`src/rtl/imem_fetch_ctrl_pkg.sv`:
```
// Shared types and constants for the instruction-fetch controller.
// The fetch FSM has two states; widths here are fixed by the memory and consumer bus.
package imem_fetch_ctrl_pkg;

    localparam int PC_W_DEF = 8;
    localparam int INST_W   = 32;
    localparam int IADDR_W  = 6;
    localparam int FCNT_W   = 16;

    typedef enum logic {
        ST_IDLE = 1'b0,
        ST_RUN  = 1'b1
    } fetch_state_t;

    function automatic logic [FCNT_W-1:0] sat_inc(input logic [FCNT_W-1:0] v);
        return (&v) ? v : v + 1'b1;
    endfunction

endpackage

```
`src/rtl/imem_fetch_ctrl_if.sv`:
```
// Control, memory and consumer signals of the fetch controller.
// The slave modport is the controller's view; master is the driver/consumer side.
interface imem_fetch_ctrl_if #(
    parameter int PC_W = imem_fetch_ctrl_pkg::PC_W_DEF
);
    import imem_fetch_ctrl_pkg::*;

    logic                start;
    logic [PC_W-1:0]     start_pc;
    logic                halt;
    logic                redirect;
    logic [PC_W-1:0]     redirect_pc;
    logic [IADDR_W-1:0]  imem_addr;
    logic [INST_W-1:0]   imem_data;
    logic                inst_valid;
    logic                inst_ready;
    logic [INST_W-1:0]   inst_data;
    logic [PC_W-1:0]     inst_pc;
    logic                busy;
    logic [FCNT_W-1:0]   fetch_count;

    modport slave (
        input  start, start_pc, halt, redirect, redirect_pc, imem_data, inst_ready,
        output imem_addr, inst_valid, inst_data, inst_pc, busy, fetch_count
    );

    modport master (
        output start, start_pc, halt, redirect, redirect_pc, imem_data, inst_ready,
        input  imem_addr, inst_valid, inst_data, inst_pc, busy, fetch_count
    );

endinterface

```
`src/rtl/imem_fetch_ctrl_fifo.sv`:
```
// Small fetch queue holding {pc, instruction} pairs; flush beats push and pop.
// Head outputs read as zero while the queue is empty.
module fetch_fifo #(
    parameter int DEPTH  = 2,
    parameter int PC_W   = 8,
    parameter int DATA_W = 32,
    localparam int PTR_W = (DEPTH > 1) ? $clog2(DEPTH) : 1,
    localparam int CNT_W = $clog2(DEPTH) + 1
) (
    input  logic              i_clk,
    input  logic              i_reset,
    input  logic              i_push,
    input  logic              i_pop,
    input  logic              i_flush,
    input  logic [PC_W-1:0]   i_pc,
    input  logic [DATA_W-1:0] i_data,
    output logic [CNT_W-1:0]  o_count,
    output logic              o_full,
    output logic [PC_W-1:0]   o_head_pc,
    output logic [DATA_W-1:0] o_head_data
);

    logic [PC_W-1:0]   r_pc_mem   [DEPTH];
    logic [DATA_W-1:0] r_data_mem [DEPTH];
    logic [PTR_W-1:0]  r_wr_ptr;
    logic [PTR_W-1:0]  r_rd_ptr;
    logic [CNT_W-1:0]  r_count;
    logic              w_empty;
    logic              w_do_pop;
    logic              w_do_push;

    assign w_empty   = (r_count == '0);
    assign o_full    = (r_count == CNT_W'(DEPTH));
    assign w_do_pop  = i_pop && !w_empty && !i_flush;
    // A pop in the same cycle frees the slot, so a full queue can still accept.
    assign w_do_push = i_push && !i_flush && (!o_full || w_do_pop);

    always_ff @(posedge i_clk or posedge i_reset) begin
        if (i_reset) begin
            r_wr_ptr <= '0;
            r_rd_ptr <= '0;
            r_count  <= '0;
        end else if (i_flush) begin
            r_wr_ptr <= '0;
            r_rd_ptr <= '0;
            r_count  <= '0;
        end else begin
            if (w_do_push) r_wr_ptr <= r_wr_ptr + 1'b1;
            if (w_do_pop)  r_rd_ptr <= r_rd_ptr + 1'b1;
            r_count <= r_count + CNT_W'(w_do_push) - CNT_W'(w_do_pop);
        end
    end

    always_ff @(posedge i_clk) begin
        if (w_do_push) begin
            r_pc_mem[r_wr_ptr]   <= i_pc;
            r_data_mem[r_wr_ptr] <= i_data;
        end
    end

    assign o_count     = r_count;
    assign o_head_pc   = w_empty ? '0 : r_pc_mem[r_rd_ptr];
    assign o_head_data = w_empty ? '0 : r_data_mem[r_rd_ptr];

endmodule

```
`src/rtl/imem_fetch_ctrl.sv`:
```
// Instruction-fetch controller: IDLE/RUN FSM, program counter, fetch counter,
// and a fetch queue feeding the consumer with one-cycle fetch latency.
module imem_fetch_ctrl
    import imem_fetch_ctrl_pkg::*;
#(
    parameter int PC_W  = PC_W_DEF,
    parameter int DEPTH = 2
) (
    input  logic             i_clk,
    input  logic             i_reset,
    imem_fetch_ctrl_if.slave bus
);

    localparam int CNT_W = $clog2(DEPTH) + 1;

    fetch_state_t      r_state;
    fetch_state_t      w_state_nxt;
    logic [PC_W-1:0]   r_pc;
    logic [PC_W-1:0]   w_pc_nxt;
    logic [FCNT_W-1:0] r_fetch_cnt;
    logic              w_push;
    logic              w_flush;
    logic              w_pop;
    logic              w_full;
    logic [CNT_W-1:0]  w_count;
    logic [PC_W-1:0]   w_head_pc;
    logic [INST_W-1:0] w_head_data;

    assign w_pop = bus.inst_valid && bus.inst_ready;

    // Priority: halt > redirect > start; start only matters in IDLE.
    always_comb begin
        w_state_nxt = r_state;
        w_pc_nxt    = r_pc;
        w_push      = 1'b0;
        w_flush     = 1'b0;
        if (bus.halt) begin
            w_state_nxt = ST_IDLE;
            w_flush     = 1'b1;
        end else if (bus.redirect) begin
            w_flush  = 1'b1;
            w_pc_nxt = {bus.redirect_pc[PC_W-1:2], 2'b00};
        end else if (r_state == ST_IDLE) begin
            if (bus.start) begin
                w_state_nxt = ST_RUN;
                w_pc_nxt    = {bus.start_pc[PC_W-1:2], 2'b00};
            end
        end else if (!w_full || w_pop) begin
            w_push   = 1'b1;
            w_pc_nxt = r_pc + PC_W'(4);
        end
    end

    always_ff @(posedge i_clk or posedge i_reset) begin
        if (i_reset) begin
            r_state     <= ST_IDLE;
            r_pc        <= '0;
            r_fetch_cnt <= '0;
        end else begin
            r_state <= w_state_nxt;
            r_pc    <= w_pc_nxt;
            if (w_push) r_fetch_cnt <= sat_inc(r_fetch_cnt);
        end
    end

    fetch_fifo #(
        .DEPTH  (DEPTH),
        .PC_W   (PC_W),
        .DATA_W (INST_W)
    ) u_fifo (
        .i_clk       (i_clk),
        .i_reset     (i_reset),
        .i_push      (w_push),
        .i_pop       (w_pop),
        .i_flush     (w_flush),
        .i_pc        (r_pc),
        .i_data      (bus.imem_data),
        .o_count     (w_count),
        .o_full      (w_full),
        .o_head_pc   (w_head_pc),
        .o_head_data (w_head_data)
    );

    // Word address is pc[7:2]; narrower pcs are zero-extended.
    if (PC_W >= 8) begin : g_addr_wide
        assign bus.imem_addr = r_pc[7:2];
    end else begin : g_addr_narrow
        assign bus.imem_addr = IADDR_W'(r_pc[PC_W-1:2]);
    end

    assign bus.inst_valid  = (w_count != '0);
    assign bus.inst_pc     = w_head_pc;
    assign bus.inst_data   = w_head_data;
    assign bus.busy        = (r_state == ST_RUN);
    assign bus.fetch_count = r_fetch_cnt;

endmodule

```
`src/flat_wrapper.sv`:
```
// flat-port wrapper written by rule: the top's interface ports become plain ports
module imem_fetch_ctrl_flat import imem_fetch_ctrl_pkg::*;
#(
    parameter int PC_W  = PC_W_DEF,
    parameter int DEPTH = 2
)
  (i_clk, i_reset, bus_start, bus_start_pc, bus_halt, bus_redirect, bus_redirect_pc, bus_imem_data, bus_inst_ready, bus_imem_addr, bus_inst_valid, bus_inst_data, bus_inst_pc, bus_busy, bus_fetch_count);
  imem_fetch_ctrl_if #(.PC_W(PC_W)) bus_i ();
  input  logic i_clk;
  input  logic i_reset;
  input wire logic [$bits(bus_i.start)-1:0] bus_start;
  input wire logic [$bits(bus_i.start_pc)-1:0] bus_start_pc;
  input wire logic [$bits(bus_i.halt)-1:0] bus_halt;
  input wire logic [$bits(bus_i.redirect)-1:0] bus_redirect;
  input wire logic [$bits(bus_i.redirect_pc)-1:0] bus_redirect_pc;
  input wire logic [$bits(bus_i.imem_data)-1:0] bus_imem_data;
  input wire logic [$bits(bus_i.inst_ready)-1:0] bus_inst_ready;
  output wire logic [$bits(bus_i.imem_addr)-1:0] bus_imem_addr;
  output wire logic [$bits(bus_i.inst_valid)-1:0] bus_inst_valid;
  output wire logic [$bits(bus_i.inst_data)-1:0] bus_inst_data;
  output wire logic [$bits(bus_i.inst_pc)-1:0] bus_inst_pc;
  output wire logic [$bits(bus_i.busy)-1:0] bus_busy;
  output wire logic [$bits(bus_i.fetch_count)-1:0] bus_fetch_count;
  assign bus_i.start = bus_start;
  assign bus_i.start_pc = bus_start_pc;
  assign bus_i.halt = bus_halt;
  assign bus_i.redirect = bus_redirect;
  assign bus_i.redirect_pc = bus_redirect_pc;
  assign bus_i.imem_data = bus_imem_data;
  assign bus_i.inst_ready = bus_inst_ready;
  assign bus_imem_addr = bus_i.imem_addr;
  assign bus_inst_valid = bus_i.inst_valid;
  assign bus_inst_data = bus_i.inst_data;
  assign bus_inst_pc = bus_i.inst_pc;
  assign bus_busy = bus_i.busy;
  assign bus_fetch_count = bus_i.fetch_count;
  imem_fetch_ctrl #(.PC_W(PC_W), .DEPTH(DEPTH)) u_core (.i_clk(i_clk), .i_reset(i_reset), .bus(bus_i));
endmodule
```
`config.mk`:
```
export PLATFORM = asap7
export DESIGN_NAME = imem_fetch_ctrl_flat
export DESIGN_NICKNAME = d
export VERILOG_FILES = /design/src/rtl/imem_fetch_ctrl_pkg.sv /design/src/rtl/imem_fetch_ctrl_if.sv /design/src/rtl/imem_fetch_ctrl_fifo.sv /design/src/rtl/imem_fetch_ctrl.sv /design/src/flat_wrapper.sv
export SDC_FILE = /design/constraint.sdc
export NUM_CORES = 1
export LEC_CHECK = 0
export BUFFER_PORTS_ARGS = -buffer_cell BUFx4_ASAP7_75t_R
export CAP_MARGIN = 20
export CORE_MARGIN = 1.2
export CORE_UTILIZATION = 48
export CORNER = BC
export CTS_CLUSTER_SIZE = 20
export DETAILED_ROUTE_END_ITERATION = 16
export MAX_ROUTING_LAYER = M5
export PLACE_DENSITY = 0.74
export SLEW_MARGIN = 10
export SYNTH_ARGS = -nofsm -noshare
export SYNTH_HDL_FRONTEND = slang
export SYNTH_HIERARCHICAL = 1
export SYNTH_MINIMUM_KEEP_SIZE = 0
export SYNTH_SLANG_ARGS = --single-unit
```
`constraint.sdc`:
```
# times in ps, capacitances in fF
create_clock -name i_clk -period 220 [get_ports i_clk]
set_input_delay 44 -clock i_clk [delete_from_list [all_inputs] [get_ports i_clk]]
set_output_delay 44 -clock i_clk [all_outputs]
set_load 2 [all_outputs]
```
==> impl_results.md <==
* Worst Hold Path EP: u_core/r_pc[3]$_DFFE_PP0P_
* Mapped Area at ~80 sq um
* Clk buf depth at 2
* Diode count at 0
* CP Class: reg2out
* Post-route ant nets at 0
* RD Place Congestion at just under 0.6
* Clk pin slew, worst setup/hold paths at around 23 ps
* Flops & latches, synth at between 100 and 150
* Top_reg_cell synth: DFFHQNx1
* Fin cells at roughly 900
* HP Class: in2reg
* Slew @ Worst Pin at 140 ps
* Area grow syn2layout at 30.8%
* Top-area cell type share of the netlist area at approximately 29%
* Die Span Y at 15.3 microns
* Routed WL at 1850 microns
* Starting density of the core at around half
* Worst skew pair latency at a little over 50 ps
* # IOs at roughly 120
* Worst hold start: bus_redirect_pc[3]
* Fin worst setup slack at -17.6 ps
* Setup tns final at -1139 ps
* Total Routing Usage GR at about 12%
* Htree depth at 3
* First-pass GRT wire length at ~2900 microns
* R2r setup slk at -15 ps
* Crit path capture type: output pin
* Share of cells above drive strength 1 at ~45%
* Failing checks: setup timing
* Ys Warns at 34
* Final Cell Area at around 100 sq um
* Fin Clk Skew at 4.27 ps
* Sequential element share of the synthesized area at 42.0%
* Worst r2r path cells at 11
* Vias in the first global route at between 5,000 and 6,000
* WL/cell at 2.06 microns
* Area of the core at 163 sq um
* # rows at 47
* DP Cell Count at between 800 and 900
* Buffers on Ports at between 100 and 150
* Synth cell types at 45
* Pre-CTS setup slack at -3.59 ps
* Final hold slack at roughly 11 ps
* Nets at ~860
* Mapped Cells at 626
* Data required, critical path at between 150 and 200 ps
* Post-synth top cells: INVx1 (113), DFFHQNx1 (80), OR3x1 (52), AND3x1 (47), OA21x2 (47)
* Fin. Hold Viols at 0
* Dpl cell area at 94.8 sq um
* GRT overflow at 0
* Fin. max-slew vios at 0
* DR vias at around 6,000
* Via density at just under 7
* Async SR Flop Fraction at roughly a quarter
* CTS root buf: BUFx4
* Startpoint types: register
* Max Freq at 4210 MHz
* DR iter-0 viols at 165
* Most frequent cell after synthesis: INVx1
* Final period util at 108%
* Reg2reg start: u_core/u_fifo/o_count[1]$_DFF_PP0_
* Hold depth at 3
* Largest net degree at the start of global routing at 31
* CTS Buf Count at 9
* Fillers at 865
* # setup viols final at ~120
* Drt pass-1 iters at 4
* Status: complete, but fails checks
* Top cells by area, synth: DFFHQNx1 (29%), DFFASRHQNx1 (13%), OA211x2 (6.4%)
* Arr. time, crit path at between 150 and 200 ps
* Post-synthesis area per instance at about 0.13 sq um
* Normalized max-slew margin at 56.2%
* Tmin final at ~240 ps
* Die width at between 15 and 20 microns
* RSZ-0062 raised after global routing: true
* Area leader, netlist: DFFHQNx1
* CTS sink cnt at between 100 and 150
* Total die area at approximately 230 sq um
* Terminus of the critical flop-to-flop path: u_core/u_fifo/r_data_mem[1][0]$_DFFE_PP_
* Crit path max fanout at 14
* Leakage at about 80 nW
* Max-cap check violation count at 0
* Worst VDD drop at a little over 0.005 V
* Power density over the cells at 18,500 mW/mm^2
* CTS tree: done
* HPWL after DPL at 1200 microns
* Drc violations at 0
layout make-up:
| type | instances | area, sq um | area share (%) |
|---|---|---|---|
| clock inverters | 2 | 0.160 | 0.153 |
| multi-input cells | 353 | 36.6 | 34.9 |
| clock buffers | 14 | 1.85 | 1.77 |
| flip-flops and latches | 107 | 33.6 | 32.1 |
| tie cells | 31 | 1.36 | 1.30 |
| inverters | 118 | 5.35 | 5.11 |
| well taps | 94 | 2.74 | 2.62 |
| repair buffers | 182 | 23.1 | 22.0 |
repair_timing:
action / 4_1_cts / 5_1_grt
endpoints found under the hold margin: 4 / 0
setup endpoints to repair: 41 / 106
gates resized for setup: 93 / 47
gates cloned: 5 / 8
setup buffers: 10 / 12
hold buffers: 1 / 0
pin swaps: 1 / 39
through the flow:
step           total power [W]  utilization [%]
2_1_floorplan          0.00132                -
3_3_place_gp           0.00148             58.2
3_5_place_dp           0.00149             58.2
4_1_cts                0.00193             61.9
5_1_grt                0.00199             64.2
6_report               0.00193             64.2
how the worst max path moves through the flow:
stage	slack [ps]	startpoint	end	cells past startpoint
3_3_place_gp	-2	bus_halt	u_core/u_fifo/r_pc_mem[1][2]$_DFFE_PP_	9
2_1_floorplan	-24	u_core/u_fifo/o_count[0]$_DFF_PP0_	u_core/u_fifo/r_data_mem[1][0]$_DFFE_PP_	9
6_report	-18	u_core/u_fifo/r_rd_ptr$_DFFE_PP0P_	bus_inst_data[28]	5
4_1_cts	-17	u_core/u_fifo/o_count[1]$_DFF_PP0_	bus_inst_data[4]	5
5_1_grt	-24	u_core/u_fifo/o_count[1]$_DFF_PP0_	bus_inst_data[4]	5
3_5_place_dp	-4	bus_halt	u_core/u_fifo/r_pc_mem[1][3]$_DFFE_PP_	9
worst max-delay path, cell delays in order (launching register included):
cell         delay, ps
DFFASRHQNx1         45
BUFx3               20
BUFx24              21
NAND2x1              8
OA211x2             29
BUFx6f              14
state kept, by name (all words and copies together), names as in the netlist:
| register | cells |
|---|---|
| u_core/r_pc | 6 |
| u_core/u_fifo/r_wr_ptr | 1 |
| u_core/u_fifo/o_count | 2 |
| u_core/bus.busy | 1 |
| u_core/bus.fetch_count | 16 |
| u_core/u_fifo/r_rd_ptr | 1 |
| u_core/u_fifo/r_data_mem | 64 |
| u_core/u_fifo/r_pc_mem | 16 |
cells in the final DEF (no fill, tap or decap), types with 2 or more instances in the layout:
cell type,count
AO21x1,5
BUFx6f,64
BUFx4f,4
OR2x2,3
TIELOx1,4
AOI21x1,4
BUFx2,3
NAND2x1,41
BUFx4,82
BUFx12f,7
NOR2x1,7
AND4x1,9
DFFHQNx1,80
BUFx16f,2
BUFx24,2
AO22x1,3
XNOR2x1,5
AND2x2,5
OA211x2,44
OR3x1,52
DFFASRHQNx1,27
TIEHIx1,27
AO221x1,2
INVx4,2
INVx3,4
BUFx3,29
AND3x1,47
BUFx10,2
OA21x2,47
NOR2x2,2
OR4x1,5
AOI211x1,2
AOI22x1,3
OR3x2,2
OR5x1,4
AO21x2,40
INVx1,113
XNOR2x2,7
NAND2x2,3
report_power, final:
group / switching, W / total, W / internal [W] / leakage [nW]
registers: 0.0000882 / 0.000957 / 0.000869 / 16.1
clock network: 0.000244 / 0.000461 / 0.000217 / 1.66
logic: 0.000220 / 0.000516 / 0.000296 / 62.1
routing by layer:
| metal | vias to the layer above | wire [microns] | global-route usage (%) |
|---|---|---|---|
| M5 | 0 | 79 | 3.55 |
| M4 | 75 | 147 | 2.18 |
| M6 | 0 | 0 | - |
| M1 | 2393 | - | - |
| M3 | 388 | 914 | 19.1 |
| M2 | 3307 | 712 | 21.5 |
| M7 | - | 0 | - |
logic make-up after synthesis:
kind of cell | count (synthesis) | share of synthesized area [%]
flip-flops | 107 | 42.0
XOR/XNOR | 13 | 2.70
AO/OA/AOI/OAI | 154 | 21.4
buffers and inverters | 163 | 12.4
other | 3 | 0.164
AND/OR/NAND/NOR | 186 | 21.4
Power figures use the tool's default switching activity.
